--- src/rtl/apb_master_pkg.sv ---
// Shared types for the APB master bridge: FSM state encoding and the response payload.
package apb_master_pkg;

  // Response payload width; the bridge DATA_WIDTH must not exceed it.
  localparam int unsigned RSP_DATA_W = 32;

  typedef enum logic [1:0] {
    ST_IDLE   = 2'd0,
    ST_SETUP  = 2'd1,
    ST_ACCESS = 2'd2,
    ST_RESP   = 2'd3
  } state_e;

  typedef struct packed {
    logic [RSP_DATA_W-1:0] rdata;
    logic                  err;
    logic                  timeout;
  } rsp_t;

  localparam rsp_t RSP_CLEAR   = '{rdata: '0, err: 1'b0, timeout: 1'b0};
  localparam rsp_t RSP_TIMEOUT = '{rdata: '0, err: 1'b1, timeout: 1'b1};

endpackage

--- src/rtl/apb_master_bridge_if.sv ---
// Command/response handshake plus APB bus signals of the bridge.
// master = bridge view, slave = requester/APB-peer view.
interface apb_master_bridge_if
  import apb_master_pkg::*;
#(
  parameter int unsigned ADDR_WIDTH = 8,
  parameter int unsigned DATA_WIDTH = RSP_DATA_W
);
  logic                  cmd_valid;
  logic                  cmd_ready;
  logic                  cmd_write;
  logic [ADDR_WIDTH-1:0] cmd_addr;
  logic [DATA_WIDTH-1:0] cmd_wdata;
  logic                  rsp_valid;
  logic                  rsp_ready;
  logic [DATA_WIDTH-1:0] rsp_rdata;
  logic                  rsp_err;
  logic                  rsp_timeout;
  logic                  psel;
  logic                  penable;
  logic                  pwrite;
  logic [ADDR_WIDTH-1:0] paddr;
  logic [DATA_WIDTH-1:0] pwdata;
  logic [DATA_WIDTH-1:0] prdata;
  logic                  pslverr;
  logic                  pready;

  modport master (
    input  cmd_valid, cmd_write, cmd_addr, cmd_wdata, rsp_ready,
    input  prdata, pslverr, pready,
    output cmd_ready, rsp_valid, rsp_rdata, rsp_err, rsp_timeout,
    output psel, penable, pwrite, paddr, pwdata
  );

  modport slave (
    output cmd_valid, cmd_write, cmd_addr, cmd_wdata, rsp_ready,
    output prdata, pslverr, pready,
    input  cmd_ready, rsp_valid, rsp_rdata, rsp_err, rsp_timeout,
    input  psel, penable, pwrite, paddr, pwdata
  );
endinterface

--- src/rtl/apb_wait_timer.sv ---
// Counts consecutive ACCESS cycles with pready low; expired_c flags the cycle
// that is the TIMEOUT_CYCLES-th such cycle, so the FSM can abort at its end.
module apb_wait_timer #(
  parameter int unsigned TIMEOUT_CYCLES = 16
) (
  input  logic clk_i,
  input  logic rst_i,
  input  logic clear_i,
  input  logic enable_i,
  output logic expired_c
);
  localparam int unsigned      CNT_W = (TIMEOUT_CYCLES > 1) ? $clog2(TIMEOUT_CYCLES) : 1;
  localparam logic [CNT_W-1:0] LAST  = CNT_W'(TIMEOUT_CYCLES - 1);

  logic [CNT_W-1:0] cnt_q, cnt_d;

  assign expired_c = enable_i && (cnt_q == LAST);

  // Saturate at LAST; the bridge leaves ACCESS on expiry and clears on the next accept.
  always_comb begin
    cnt_d = cnt_q;
    if (clear_i) begin
      cnt_d = '0;
    end else if (enable_i && !expired_c) begin
      cnt_d = cnt_q + CNT_W'(1);
    end
  end

  always_ff @(posedge clk_i) begin
    if (rst_i) begin
      cnt_q <= '0;
    end else begin
      cnt_q <= cnt_d;
    end
  end
endmodule

--- src/rtl/apb_master_bridge.sv ---
// APB master bridge: runs one command as an APB SETUP/ACCESS transfer and returns
// a held response; a stalled slave is aborted after TIMEOUT_CYCLES wait cycles.
module apb_master_bridge
  import apb_master_pkg::*;
#(
  parameter int unsigned ADDR_WIDTH     = 8,
  parameter int unsigned DATA_WIDTH     = RSP_DATA_W,
  parameter int unsigned TIMEOUT_CYCLES = 16
) (
  input logic                 pclk,
  input logic                 preset,
  apb_master_bridge_if.master bus
);
  state_e                state_q, state_d;
  logic                  psel_q, psel_d;
  logic                  penable_q, penable_d;
  logic                  pwrite_q, pwrite_d;
  logic [ADDR_WIDTH-1:0] paddr_q, paddr_d;
  logic [DATA_WIDTH-1:0] pwdata_q, pwdata_d;
  logic                  rsp_valid_q, rsp_valid_d;
  rsp_t                  rsp_q, rsp_d;
  logic                  accept_c;
  logic                  wait_en_c;
  logic                  expired_c;

  assign accept_c  = (state_q == ST_IDLE) && bus.cmd_valid;
  assign wait_en_c = (state_q == ST_ACCESS) && !bus.pready;

  apb_wait_timer #(
    .TIMEOUT_CYCLES(TIMEOUT_CYCLES)
  ) u_wait_timer (
    .clk_i    (pclk),
    .rst_i    (preset),
    .clear_i  (accept_c),
    .enable_i (wait_en_c),
    .expired_c(expired_c)
  );

  always_ff @(posedge pclk) begin
    if (preset) begin
      state_q     <= ST_IDLE;
      psel_q      <= 1'b0;
      penable_q   <= 1'b0;
      pwrite_q    <= 1'b0;
      paddr_q     <= '0;
      pwdata_q    <= '0;
      rsp_valid_q <= 1'b0;
      rsp_q       <= RSP_CLEAR;
    end else begin
      state_q     <= state_d;
      psel_q      <= psel_d;
      penable_q   <= penable_d;
      pwrite_q    <= pwrite_d;
      paddr_q     <= paddr_d;
      pwdata_q    <= pwdata_d;
      rsp_valid_q <= rsp_valid_d;
      rsp_q       <= rsp_d;
    end
  end

  always_comb begin
    state_d = state_q;
    case (state_q)
      ST_IDLE:   if (bus.cmd_valid) state_d = ST_SETUP;
      ST_SETUP:  state_d = ST_ACCESS;
      ST_ACCESS: if (bus.pready || expired_c) state_d = ST_RESP;
      ST_RESP:   if (bus.rsp_ready) state_d = ST_IDLE;
      default:   state_d = ST_IDLE;
    endcase
  end

  // Next-cycle values of the registered outputs, decoded from the next state.
  always_comb begin
    psel_d      = (state_d == ST_SETUP) || (state_d == ST_ACCESS);
    penable_d   = (state_d == ST_ACCESS);
    rsp_valid_d = (state_d == ST_RESP);
    pwrite_d    = pwrite_q;
    paddr_d     = paddr_q;
    pwdata_d    = pwdata_q;
    rsp_d       = rsp_q;
    if (accept_c) begin
      pwrite_d = bus.cmd_write;
      paddr_d  = bus.cmd_addr;
      pwdata_d = bus.cmd_wdata;
    end
    if (state_q == ST_ACCESS) begin
      if (bus.pready) begin
        rsp_d.rdata   = pwrite_q ? '0 : RSP_DATA_W'(bus.prdata);
        rsp_d.err     = bus.pslverr;
        rsp_d.timeout = 1'b0;
      end else if (expired_c) begin
        rsp_d = RSP_TIMEOUT;
      end
    end
  end

  assign bus.cmd_ready   = (state_q == ST_IDLE);
  assign bus.psel        = psel_q;
  assign bus.penable     = penable_q;
  assign bus.pwrite      = pwrite_q;
  assign bus.paddr       = paddr_q;
  assign bus.pwdata      = pwdata_q;
  assign bus.rsp_valid   = rsp_valid_q;
  assign bus.rsp_rdata   = DATA_WIDTH'(rsp_q.rdata);
  assign bus.rsp_err     = rsp_q.err;
  assign bus.rsp_timeout = rsp_q.timeout;
endmodule

--- src/flat_wrapper.sv ---
// flat-port wrapper written by rule: the top's interface ports become plain ports
module apb_master_bridge_flat import apb_master_pkg::*;
#(
  parameter int unsigned ADDR_WIDTH     = 8,
  parameter int unsigned DATA_WIDTH     = RSP_DATA_W,
  parameter int unsigned TIMEOUT_CYCLES = 16
)
  (pclk, preset, bus_cmd_valid, bus_cmd_write, bus_cmd_addr, bus_cmd_wdata, bus_rsp_ready, bus_prdata, bus_pslverr, bus_pready, bus_cmd_ready, bus_rsp_valid, bus_rsp_rdata, bus_rsp_err, bus_rsp_timeout, bus_psel, bus_penable, bus_pwrite, bus_paddr, bus_pwdata);
  apb_master_bridge_if #(.ADDR_WIDTH(ADDR_WIDTH), .DATA_WIDTH(DATA_WIDTH)) bus_i ();
  input logic pclk;
  input logic preset;
  input wire logic [$bits(bus_i.cmd_valid)-1:0] bus_cmd_valid;
  input wire logic [$bits(bus_i.cmd_write)-1:0] bus_cmd_write;
  input wire logic [$bits(bus_i.cmd_addr)-1:0] bus_cmd_addr;
  input wire logic [$bits(bus_i.cmd_wdata)-1:0] bus_cmd_wdata;
  input wire logic [$bits(bus_i.rsp_ready)-1:0] bus_rsp_ready;
  input wire logic [$bits(bus_i.prdata)-1:0] bus_prdata;
  input wire logic [$bits(bus_i.pslverr)-1:0] bus_pslverr;
  input wire logic [$bits(bus_i.pready)-1:0] bus_pready;
  output wire logic [$bits(bus_i.cmd_ready)-1:0] bus_cmd_ready;
  output wire logic [$bits(bus_i.rsp_valid)-1:0] bus_rsp_valid;
  output wire logic [$bits(bus_i.rsp_rdata)-1:0] bus_rsp_rdata;
  output wire logic [$bits(bus_i.rsp_err)-1:0] bus_rsp_err;
  output wire logic [$bits(bus_i.rsp_timeout)-1:0] bus_rsp_timeout;
  output wire logic [$bits(bus_i.psel)-1:0] bus_psel;
  output wire logic [$bits(bus_i.penable)-1:0] bus_penable;
  output wire logic [$bits(bus_i.pwrite)-1:0] bus_pwrite;
  output wire logic [$bits(bus_i.paddr)-1:0] bus_paddr;
  output wire logic [$bits(bus_i.pwdata)-1:0] bus_pwdata;
  assign bus_i.cmd_valid = bus_cmd_valid;
  assign bus_i.cmd_write = bus_cmd_write;
  assign bus_i.cmd_addr = bus_cmd_addr;
  assign bus_i.cmd_wdata = bus_cmd_wdata;
  assign bus_i.rsp_ready = bus_rsp_ready;
  assign bus_i.prdata = bus_prdata;
  assign bus_i.pslverr = bus_pslverr;
  assign bus_i.pready = bus_pready;
  assign bus_cmd_ready = bus_i.cmd_ready;
  assign bus_rsp_valid = bus_i.rsp_valid;
  assign bus_rsp_rdata = bus_i.rsp_rdata;
  assign bus_rsp_err = bus_i.rsp_err;
  assign bus_rsp_timeout = bus_i.rsp_timeout;
  assign bus_psel = bus_i.psel;
  assign bus_penable = bus_i.penable;
  assign bus_pwrite = bus_i.pwrite;
  assign bus_paddr = bus_i.paddr;
  assign bus_pwdata = bus_i.pwdata;
  apb_master_bridge #(.ADDR_WIDTH(ADDR_WIDTH), .DATA_WIDTH(DATA_WIDTH), .TIMEOUT_CYCLES(TIMEOUT_CYCLES)) u_core (.pclk(pclk), .preset(preset), .bus(bus_i));
endmodule
--- config.mk ---
export PLATFORM = asap7
export DESIGN_NAME = apb_master_bridge_flat
export DESIGN_NICKNAME = d
export VERILOG_FILES = /design/src/rtl/apb_master_pkg.sv /design/src/rtl/apb_master_bridge_if.sv /design/src/rtl/apb_wait_timer.sv /design/src/rtl/apb_master_bridge.sv /design/src/flat_wrapper.sv
export SDC_FILE = /design/constraint.sdc
export NUM_CORES = 1
export LEC_CHECK = 0
export ABC_AREA = 1
export BUFFER_PORTS_ARGS = -buffer_cell BUFx2_ASAP7_75t_R
export CORE_MARGIN = 2
export CORE_UTILIZATION = 51
export CORNER = BC
export CTS_CLUSTER_SIZE = 24
export DETAILED_ROUTE_END_ITERATION = 6
export PLACE_DENSITY = 0.82
export SKIP_CTS_REPAIR_TIMING = 1
export SLEW_MARGIN = 10
export SYNTH_ARGS = -nofsm -noshare
export SYNTH_HDL_FRONTEND = slang
export SYNTH_SLANG_ARGS = --single-unit
--- constraint.sdc ---
# times in ps, capacitances in fF
create_clock -name pclk -period 180 [get_ports pclk]
set_input_delay 36 -clock pclk [delete_from_list [all_inputs] [get_ports pclk]]
set_output_delay 36 -clock pclk [all_outputs]
set_load 1 [all_outputs]
======== After elaboration in Yosys (flattened, before gate mapping) ========
Cells that the tools add are included.
operators by class
  $add $sub $neg .......................... 1
  equality and inequality tests ........... 7
  multiplexer cells ....................... 7
  reductions and logical operators ........ 12
operators by type and width
  operator               number
  $mux W34               2
  $mux W32               1
  $eq A2 B2 Y1 const B   4
  $pmux W2 S4            1
  $mux W2                3
  $add A4 B1 Y4 const B  1
  $eq A2 B1 Y1 const B   2
  $eq A4 B4 Y1 const B   1
  $logic_and A1 B1 Y1    4
  $logic_not A1 Y1       2
  $logic_not A2 Y1       1
  $logic_or A1 B1 Y1     2
  $reduce_and A2 Y1      1
  $reduce_bool A2 Y1     1
  $reduce_or A2 Y1       1
storage, ports and cells
  register bits ........................... 84
  bits of input ports ..................... 79
  output and inout bits ................... 79
  logic and storage cells ................. 38

======== Logic depth before layout (Yosys ltp) ========
Gate-level depths: netlist of the first run.
  word-level depth ........................ 8
  depth in mapped cells ................... 6

======== Modules after synthesis ========
From an unflattened synthesis of the first run, not the netlist that was laid out.
second synthesis, totals
  cells, all modules ...................... 463
  area total of the unflattened synthesis .. 58.510 sq um
by module, submodules not included
  module             times used  cells each  area each (sq um)  seq. area each (sq um)
  apb_master_bridge  1           436         54.894             23.328
  apb_wait_timer     1           27          3.616              1.166

======== Least setup slack after synthesis of the first run ========
Ideal clock, no wire load.
  path kind ............................... reg-to-reg
  from .................................... register u_core.u_wait_timer.cnt_q[0]
  to ...................................... register u_core.rsp_q, in the netlist u_core.bus.rsp_rdata[10]
  arrival time ............................ 134.6 ps
  path slack .............................. 31.6 ps
  cell stages (with the launch flop) ...... 7
  period minus slack after synthesis ...... 148.4 ps
  cells stage by stage .................... DFFHQNx1 > NOR2x2 > AOI21x1 > BUFx6f > BUFx12f > OAI21x1 > AOI21x1
on the way
  longest elaborated chain between the ends .. 4
ends and longest elaborated chain
  what                          line                     text
  start: declaration            apb_wait_timer.sv:15     logic [CNT_W-1:0] cnt_q, cnt_d;
  start signal: assignment      apb_wait_timer.sv:33     cnt_q <= cnt_d;
  $eq A4 B4 Y1                  apb_wait_timer.sv:17     assign expired_c = enable_i && (cnt_q == LAST);
  $logic_and A1 B1 Y1           apb_wait_timer.sv:17
  $reduce_bool A2 Y1 (no line)  --
  $reduce_and A2 Y1 (no line)   --
  end signal: assignment        apb_master_bridge.sv:57  rsp_q <= rsp_d;
  end: declaration              apb_master_bridge.sv:21  rsp_t rsp_q, rsp_d;
Every way passes these cells.
A chain may end at the register's enable or synchronous reset.

======== Final worst setup path of the first run ========
  from .................................... register u_core.state_q[0]
  to ...................................... register u_core.pwdata_q[20], in the netlist u_core.bus.pwdata[20]
on the way
  longest elaborated chain between the ends .. 2
ends and longest elaborated chain
  what                      line                     text
  start: declaration        apb_master_bridge.sv:14  state_e state_q, state_d;
  start signal: assignment  apb_master_bridge.sv:50  state_q <= state_d;
  $logic_not A2 Y1          apb_master_bridge.sv:26  assign accept_c = (state_q == ST_IDLE) && bus.cmd_valid;
  $logic_and A1 B1 Y1       apb_master_bridge.sv:26
  end signal: assignment    apb_master_bridge.sv:55  pwdata_q <= pwdata_d;
  end: declaration          apb_master_bridge.sv:19  logic [DATA_WIDTH-1:0] pwdata_q, pwdata_d;
Every way passes these cells.

==> impl_metrics.json, run 1 <==
{
  "worstPathRequired_ps": 228,
  "finalCritPeriodShare": 0.972,
  "yosysSeqAreaShare": 0.444,
  "synth_comb_area_leader": "compound AO/OA/AOI/OAI gates",
  "place_congestion": 0.580,
  "clk_pin_slew_ps": 31,
  "wl_m3_um": 572,
  "m2_length_um": 460,
  "clock_latency_ps": 48,
  "hold_class": "in -> reg",
  "via_count": 4294,
  "fin_nets": 691,
  "vias_per_cell": 6.22,
  "instances_no_fill": 690,
  "dieArea_sq_um": 207,
  "diodes": 0,
  "numPortBuffers": 157,
  "rsz0062_at_grt": "false",
  "ff2ff_path_depth": 7,
  "worstHoldStart": "bus_cmd_valid",
  "whs_ps": 5.34,
  "fp.coreArea_sq_um": 103,
  "switchingPower_mw": 0.439,
  "status": "finished, final reports clean",
  "yosysTopAreaCell": "DFFHQNx1",
  "synth_compound_area_frac": 0.278,
  "ys_types": 26,
  "crit_start": "u_core.state_q[0]",
  "worstHoldEndpoint": "u_core.bus.psel",
  "synth_top_area_frac": 0.444,
  "power_density_nw_per_um2": 21500,
  "numClockSinks": 84,
  "async_reset_ff_frac": 0,
  "drt-initial-drc-count": 42,
  "avgSynthCellArea_sq_um": 0.132,
  "die_width_um": 14.4,
  "grt_overflow": 0,
  "drc_errors": 0,
  "tns_ps": 0,
  "nFillCells": 530,
  "max_slew_margin": 0.642,
  "setup_viol": 0,
  "syn_inst": 417,
  "pwr-share-comb": 0.218,
  "reg2reg_from": "u_core.state_q[0]",
  "die_h_um": 14.4,
  "drive_above_1_share": 0.468,
  "fmax_mhz": 5720,
  "synth-xor-area-share": 0.00581,
  "grt_pass1_vias": 3937,
  "place_inst": 629,
  "maxCapViolCount": 0,
  "cts_buffers": 9,
  "cts_root_buf": "BUFx2",
  "ir_drop_v": 0.00676,
  "crit_arrival_ps": 223,
  "detail_route.wl_per_cell_um": 1.98,
  "clockBufferDepth": 2,
  "hold_depth": 3,
  "ff2ff_setup_slack_ps": 5,
  "drtPass1Iterations": 4,
  "place_hpwl_mm": 1.02,
  "wl_mm": 1.36,
  "ios": 158,
  "ys.flop_type": "DFFHQNx1",
  "worstReg2RegEnd": "u_core.bus.pwdata[20]",
  "worstMarginPinSlew_ps": 114,
  "fin_crit_ps": 175,
  "final-hold-violation-count": 0,
  "grt_max_degree": 33,
  "rows": 37,
  "swShare": 0.285,
  "ys_ff_latch": 84,
  "start_util": 0.536,
  "drv_slew": 0,
  "seq_power_share": 0.509,
  "antenna_left": 0,
  "cp-start-kind": "flip-flop",
  "yosysWarnings": 1,
  "syn_nets": 496,
  "track_usage": 0.0738,
  "crit_type": "reg -> reg",
  "synth_area_sq_um": 55.2,
  "m4WireLength_um": 224,
  "crit_path_end_kind": "flip-flop",
  "synth-adder-area-share": 0,
  "clkPwrFrac": 0.273,
  "syn2layout_area_growth_pct": 29.8,
  "finalClockSkew_ps": 4.12,
  "total_leakage_power_nw": 42.2,
  "htreeDepth": 3,
  "grt_pass1_wl_mm": 1.98,
  "tritoncts": "built",
  "synth_simple_gate_area_frac": 0.111,
  "p_int_mw": 1.10,
  "crit_fanout": 26,
  "synth_area_leaders": "DFFHQNx1, AO22x2, INVx1"
}
==> cell usage in the layout (no fill, tap or decap) <==
cell / instances
AND2x2: 3
AO21x2: 1
AO22x1: 2
AO22x2: 39
AOI211x1: 1
AOI21x1: 39
BUFx2: 210
BUFx24: 1
BUFx3: 8
BUFx4f: 2
BUFx6f: 6
DFFHQNx1: 82
DFFHQNx2: 2
INVx1: 117
INVx2: 3
INVx3: 2
INVx4: 1
INVx6: 1
NAND2x1: 11
NAND2x2: 4
NAND3x1: 3
NOR2x1: 2
NOR2x2: 2
OA21x2: 1
OAI21x1: 37
OAI22x1: 1
OR3x1: 1
OR4x1: 32
XOR2x2: 2
==> cells in the mapped netlist, types with 2 or more instances <==
library cell and n:
INVx1 117, NAND3x1 3, BUFx3 6, NAND2x2 4, XOR2x2 2, BUFx6f 9, AO22x2 39, AND2x2 3
NOR2x1 2, BUFx2 12, AOI21x1 39, OR4x1 32, NAND2x1 11, OAI21x1 37, BUFx12f 3, DFFHQNx1 84
INVx2 3, NOR2x2 2, AO22x1 2
==> metrics by stage <==
step	instance area (sq um)	utilization	setup slack [ps]	total power, mW
floorplan	55.2	-	31.6	1.03
global placement	66.6	0.647	16.8	1.11
detailed placement	66.6	0.647	13.5	1.12
CTS	68.2	0.662	-5.74	1.52
global route	71.6	0.695	0.00305	1.58
finish	71.6	0.695	5.09	1.54
==> critical path: stages (launching register included) <==
cell,delay [ps]
DFFHQNx2,53
NAND2x2,17
INVx4,6
BUFx3,14
NAND2x2,10
NOR2x2,15
BUFx6f,20
AO22x2,28
==> power groups by stage <==
stage	logic (mW)	clock network, mW	registers, mW
final	0.335	0.421	0.783
after global routing	0.352	0.447	0.786
after CTS	0.307	0.428	0.783
after detailed placement	0.306	0	0.811
after global placement	0.303	0	0.810
after floorplan	0.218	0	0.809
==> state kept, by name (all words and copies together), names as in the netlist <==
| register | cells |
|---|---|
| u_core.u_wait_timer.cnt_q | 4 |
| u_core.bus.penable | 1 |
| u_core.bus.pwdata | 32 |
| u_core.state_q | 2 |
| u_core.bus.rsp_err | 1 |
| u_core.bus.rsp_timeout | 1 |
| u_core.bus.paddr | 8 |
| u_core.bus.rsp_valid | 1 |
| u_core.bus.rsp_rdata | 32 |
| u_core.bus.pwrite | 1 |
| u_core.bus.psel | 1 |
==> final cells by class <==
class	count	area [sq um]	share of cell area
Tap cell	74	2.16	0.0301
Clock buffer	13	1.36	0.0189
Timing Repair Buffer	214	16.2	0.226
Inverter	122	5.45	0.0761
Sequential cell	84	24.5	0.342
Multi-Input combinational cell	181	21.8	0.304
Clock inverter	2	0.190	0.00265
==> worst max-delay path by stage <==
stage,cells after the start,end,slack (ps)
after CTS,3,bus_cmd_ready,-6
after global routing,3,bus_cmd_ready,0.003
after global placement,5,u_core.u_wait_timer.cnt_q[2],17
final,7,u_core.bus.pwdata[20],5
after detailed placement,5,u_core.u_wait_timer.cnt_q[3],13
after floorplan,6,u_core.bus.rsp_rdata[10],32
==> metal layers <==
metal | up-vias | global-route usage | share of wire
M3 | 290 | 0.120 | 0.42
M6 | 0 | 0 | 0
M5 | 0 | 0.0432 | 0.078
M2 | 2198 | 0.143 | 0.34
M7 | - | 0 | 0
M4 | 83 | 0.0638 | 0.16
M1 | 1723 | - | -
==> cells by family after synthesis <==
logic type / Yosys count
AO/OA/AOI/OAI: 121
AND/OR/NAND/NOR: 58
XOR/XNOR: 2
flip-flops: 84
buffers and inverters: 152
No activity file was read; power rests on OpenSTA's default activity.
==> run 2, diff against run 1 <==
--- a/config.mk
+++ b/config.mk
@@ -10,6 +10,7 @@
 export CORE_MARGIN = 2
 export CORE_UTILIZATION = 51
 export CORNER = BC
+export CTS_BUF_LIST = BUFx16f_ASAP7_75t_R
 export CTS_CLUSTER_SIZE = 24
 export DETAILED_ROUTE_END_ITERATION = 6
 export PLACE_DENSITY = 0.82
==> run 2 against run 1 <==
  * Design area down 2.1%
  * Core utilization is 1.4 points lower
  * Global-route usage up 0.063 points
  * Via count shrank 5.8%
  * Largest cell class unchanged
  * Clock-buffer cell count fell by 3
  * Total power grew 24%
==> impl_metrics.json, run 2 (same netlist as run 1, synthesis figures left out) <==
{
  "status": "finished, final reports clean",
  "via_count": 4047,
  "fin_crit_ps": 169,
  "start_util": 0.536,
  "worstReg2RegEnd": "u_core.u_wait_timer.cnt_q[3]",
  "grt_max_degree": 33,
  "rows": 37,
  "ff2ff_setup_slack_ps": 11,
  "most-common-layout-cells": "BUFx2, INVx1, DFFHQNx1, AO22x2, AOI21x1",
  "worst_path_largest_cell_delay_ps": 53,
  "crit_type": "reg -> reg",
  "seq_power_share": 0.415,
  "track_usage": 0.0744,
  "die_width_um": 14.4,
  "pwr-share-comb": 0.159,
  "cts_root_buf": "BUFx16f",
  "detail_route.wl_per_cell_um": 1.98,
  "drt-initial-drc-count": 95,
  "crit_path_end_kind": "flip-flop",
  "setup_viol": 0,
  "fin_nets": 645,
  "clockBufferDepth": 2,
  "hold_class": "in -> reg",
  "nFillCells": 542,
  "fmax_mhz": 5930,
  "cts_buffers": 9,
  "syn2layout_area_growth_pct": 27.1,
  "clock_latency_ps": 37,
  "worstPathRequired_ps": 204,
  "total_leakage_power_nw": 42.2,
  "drive_above_1_share": 0.418,
  "path_cells": "NAND2x2 > OA21x2 > BUFx3 > INVx1 > AOI21x1",
  "drv_slew": 0,
  "final-hold-violation-count": 0,
  "rsz0062_at_grt": "false",
  "clkPwrFrac": 0.426,
  "grt_overflow": 0,
  "power_density_nw_per_um2": 27200,
  "vias_per_cell": 6.28,
  "finalCritPeriodShare": 0.937,
  "crit_end": "u_core.u_wait_timer.cnt_q[3]",
  "swShare": 0.253,
  "numClockSinks": 84,
  "tritoncts": "built",
  "crit_buf_inv": 2,
  "diodes": 0,
  "reg2reg_from": "u_core.state_q[0]",
  "p_int_mw": 1.43,
  "place_hpwl_mm": 1.02,
  "switchingPower_mw": 0.484,
  "worstMarginPinSlew_ps": 120,
  "dieArea_sq_um": 207,
  "ios": 158,
  "final_common_cell": "BUFx2",
  "fp.coreArea_sq_um": 103,
  "grt_pass1_wl_mm": 2.01,
  "htreeDepth": 3,
  "numPortBuffers": 157,
  "tns_ps": 0,
  "antenna_left": 0,
  "cp.depth": 5,
  "drtPass1Iterations": 3,
  "cp_slowest_cell": "DFFHQNx1",
  "grt_pass1_vias": 3953,
  "maxCapViolCount": 0,
  "ff2ff_path_depth": 5,
  "clk_pin_slew_ps": 10,
  "finalClockSkew_ps": 2.50,
  "crit_arrival_ps": 193,
  "max_slew_margin": 0.624,
  "critPathTopFamily": "flip-flops",
  "crit_start": "u_core.state_q[0]",
  "drc_errors": 0,
  "wl_mm": 1.28,
  "die_h_um": 14.4,
  "cp-start-kind": "flip-flop",
  "ir_drop_v": 0.0117,
  "postLayoutCoreUtil": 0.681,
  "crit_fanout": 15,
  "place_congestion": 0.580
}
[run 2: routing by layer]
metal | part of all wire | wire, um | GRT usage
M2 | 0.35 | 449 | 0.147
M3 | 0.39 | 504 | 0.120
M4 | 0.17 | 218 | 0.0638
M5 | 0.082 | 105 | 0.0426
M6 | 0 | 0 | 0
M7 | 0 | 0 | 0
[run 2: area by class of cell]
type                       instances  area [sq um]  area share
clock buffer                      10          3.21      0.0457
clock inverter                     5         0.335     0.00478
inverter                         122          5.45      0.0777
multi-input combinational        181          21.8       0.310
sequential                        84          24.5       0.349
tap                               74          2.16      0.0308
timing repair buffer             168          12.8       0.182
[run 2: worst min path at each step]
stage | startpoint | to | slack, ps | cells after the start
floorplan | u_core.bus.rsp_err | u_core.bus.rsp_err | 35 | 1
finish | bus_cmd_wdata[10] | u_core.bus.pwdata[10] | 10 | 2
global placement | u_core.bus.rsp_timeout | u_core.bus.rsp_timeout | 36 | 1
detailed placement | u_core.bus.rsp_err | u_core.bus.rsp_err | 36 | 1
global route | bus_cmd_wdata[19] | u_core.bus.pwdata[19] | 9 | 2
CTS | bus_cmd_wdata[22] | u_core.bus.pwdata[22] | 8 | 2
[run 2: metrics by stage]
step           hold WS [ps]  cell area, sq um  total power, mW  setup WS [ps]  instances
2_1_floorplan          35.1              55.2             1.03           31.6        417
3_3_place_gp           36.3              66.6             1.11           16.8        629
3_5_place_dp           36.4              66.6             1.12           13.5        629
4_1_cts                8.23              70.2             1.92           9.97        644
5_1_grt                8.72              70.2             1.96           6.05        644
6_report               10.2              70.2             1.91           11.4        644
[run 2: power by group through the flow]
stage | clock network, mW | registers (mW) | logic [mW]
2_1_floorplan | 0 | 0.809 | 0.218
3_3_place_gp | 0 | 0.810 | 0.303
3_5_place_dp | 0 | 0.811 | 0.306
4_1_cts | 0.820 | 0.794 | 0.307
5_1_grt | 0.841 | 0.794 | 0.321
6_report | 0.814 | 0.793 | 0.304
==> run 3, diff against run 2 <==
--- a/config.mk
+++ b/config.mk
@@ -7,13 +7,15 @@
 export LEC_CHECK = 0
 export ABC_AREA = 1
 export BUFFER_PORTS_ARGS = -buffer_cell BUFx2_ASAP7_75t_R
-export CORE_MARGIN = 2
+export CAP_MARGIN = 20
+export CORE_MARGIN = 1
 export CORE_UTILIZATION = 51
 export CORNER = BC
 export CTS_BUF_LIST = BUFx16f_ASAP7_75t_R
 export CTS_CLUSTER_SIZE = 24
 export DETAILED_ROUTE_END_ITERATION = 6
 export PLACE_DENSITY = 0.82
+export RECOVER_POWER = 100
 export SKIP_CTS_REPAIR_TIMING = 1
 export SLEW_MARGIN = 10
 export SYNTH_ARGS = -nofsm -noshare
==> run 3 against run 2 <==
  * Design area about the same
  * Sequential share of layout area about the same
  * Cell count rose by 0.78%
  * Critical path depth did not move
  * Register-to-register slack barely moved
  * Clock-buffer cell count stayed put
  * Non-clock buffer count up 2
  * Worst setup slack got worse by 1.2 ps
  * Combinational power fell by 4%
  * Via count is 1.6% lower
  * Largest power group unchanged
==> impl_metrics.json, run 3 (same netlist as run 1, synthesis figures left out) <==
{
  "most-common-layout-cells": "BUFx2, INVx1, DFFHQNx1, AOI21x1, OAI21x1",
  "via_count": 3983,
  "worstMarginPinSlew_ps": 133,
  "die_h_um": 12.4,
  "ff2ff_path_depth": 5,
  "clock_latency_ps": 38,
  "cts_root_buf": "BUFx16f",
  "clockBufferDepth": 2,
  "syn2layout_area_growth_pct": 27.0,
  "ir_drop_v": 0.0112,
  "worst_path_largest_cell_delay_ps": 48,
  "track_usage": 0.0924,
  "fin_crit_ps": 170,
  "diodes": 0,
  "place_hpwl_um": 878,
  "final_common_cell": "BUFx2",
  "rows": 38,
  "dieArea_sq_um": 154,
  "hold_depth": 2,
  "cp-start-kind": "flip-flop",
  "final-hold-violation-count": 0,
  "drive_above_1_share": 0.384,
  "place_congestion": 0.557,
  "hold_class": "in -> reg",
  "detail_route.wl_per_cell_um": 1.75,
  "die_width_um": 12.4,
  "grt_overflow": 0,
  "fp.coreArea_sq_um": 106,
  "numClockSinks": 84,
  "drv_slew": 0,
  "fin_nets": 647,
  "postLayoutCoreUtil": 0.659,
  "cp_slowest_cell": "DFFHQNx1",
  "grt_pass1_wl_mm": 1.84,
  "max_slew_margin": 0.585,
  "finalCritPeriodShare": 0.944,
  "rsz0062_at_grt": "false",
  "tns_ps": 0,
  "path_cells": "INVx2 > NAND2x1 > BUFx3 > OR4x1 > AOI21x1",
  "maxCapViolCount": 0,
  "power_density_nw_per_um2": 27600,
  "grt_max_degree": 34,
  "antenna_left": 0,
  "ios": 158,
  "drtPass1Iterations": 2,
  "worstPathRequired_ps": 203,
  "setup_ws_ps": 10.2,
  "tritoncts": "built",
  "crit_fanout": 21,
  "finalClockSkew_ps": 3.96,
  "crit_type": "reg -> reg",
  "crit_arrival_ps": 193,
  "power_mw": 1.93,
  "drc_errors": 0,
  "place_inst": 633,
  "vias_per_cell": 6.14,
  "drt-initial-drc-count": 62,
  "nFillCells": 548,
  "numPortBuffers": 157,
  "grt_pass1_vias": 4145,
  "htreeDepth": 3,
  "cp.depth": 5,
  "total_leakage_power_nw": 41.5,
  "crit_buf_inv": 2,
  "crit_path_end_kind": "flip-flop",
  "instances_no_fill": 649,
  "setup_viol": 0,
  "dpl_worst_slack_ps": 12.2,
  "clk_pin_slew_ps": 12,
  "wl_mm": 1.14,
  "cts_buffers": 9,
  "critPathTopFamily": "flip-flops",
  "start_util": 0.519,
  "status": "finished, final reports clean",
  "fmax_mhz": 5890
}
## run 3: cell count changes in the layout (fill, tap and decap cells not counted), sizes merged
cell / delta
CKINVDC: +1
BUF: +2
## run 3: metal layers
layer / part of all wire / up-vias / wire (um) / global-route usage
M6: 0 / 0 / 0 / 0
M4: 0.12 / 88 / 136 / 0.0574
M7: 0 / - / 0 / 0
M5: 0.074 / 0 / 84 / 0.0414
M3: 0.46 / 246 / 522 / 0.179
M1: - / 1636 / - / -
M2: 0.35 / 2013 / 392 / 0.179
## run 3: metrics by stage
step,hold slack [ps],instance area [sq um]
2_1_floorplan,35.1,55.2
3_3_place_gp,36.6,66.7
3_5_place_dp,36.5,66.7
4_1_cts,7.16,70.6
5_1_grt,7.06,70.1
6_report,8.05,70.1
## run 3: report_power, final
group / switching (mW) / internal (mW) / total (mW) / leakage [nW]
Clock: 0.325 / 0.525 / 0.850 / 3.67
Combinational: 0.162 / 0.129 / 0.291 / 24.1
Sequential: 0.0161 / 0.775 / 0.791 / 13.7
## run 3: worst paths after layout
kind | end | slack, ps | startpoint
hold reg to reg | u_core.bus.rsp_err | 37 | u_core.bus.rsp_err
setup / recovery | u_core.bus.rsp_rdata[14] | 10 | u_core.state_q[1]
setup reg to reg | u_core.bus.rsp_rdata[14] | 10 | u_core.state_q[1]
hold / removal | u_core.bus.pwdata[5] | 8 | bus_cmd_wdata[5]
## run 3: area by class of cell
class / count / area (sq um) / share of cell area
clock buffers: 10 / 3.21 / 0.0457
repair buffers: 170 / 12.7 / 0.181
flip-flops and latches: 84 / 24.5 / 0.349
multi-input cells: 181 / 21.3 / 0.304
inverters: 122 / 5.44 / 0.0775
well taps: 76 / 2.22 / 0.0316
clock inverters: 6 / 0.744 / 0.0106
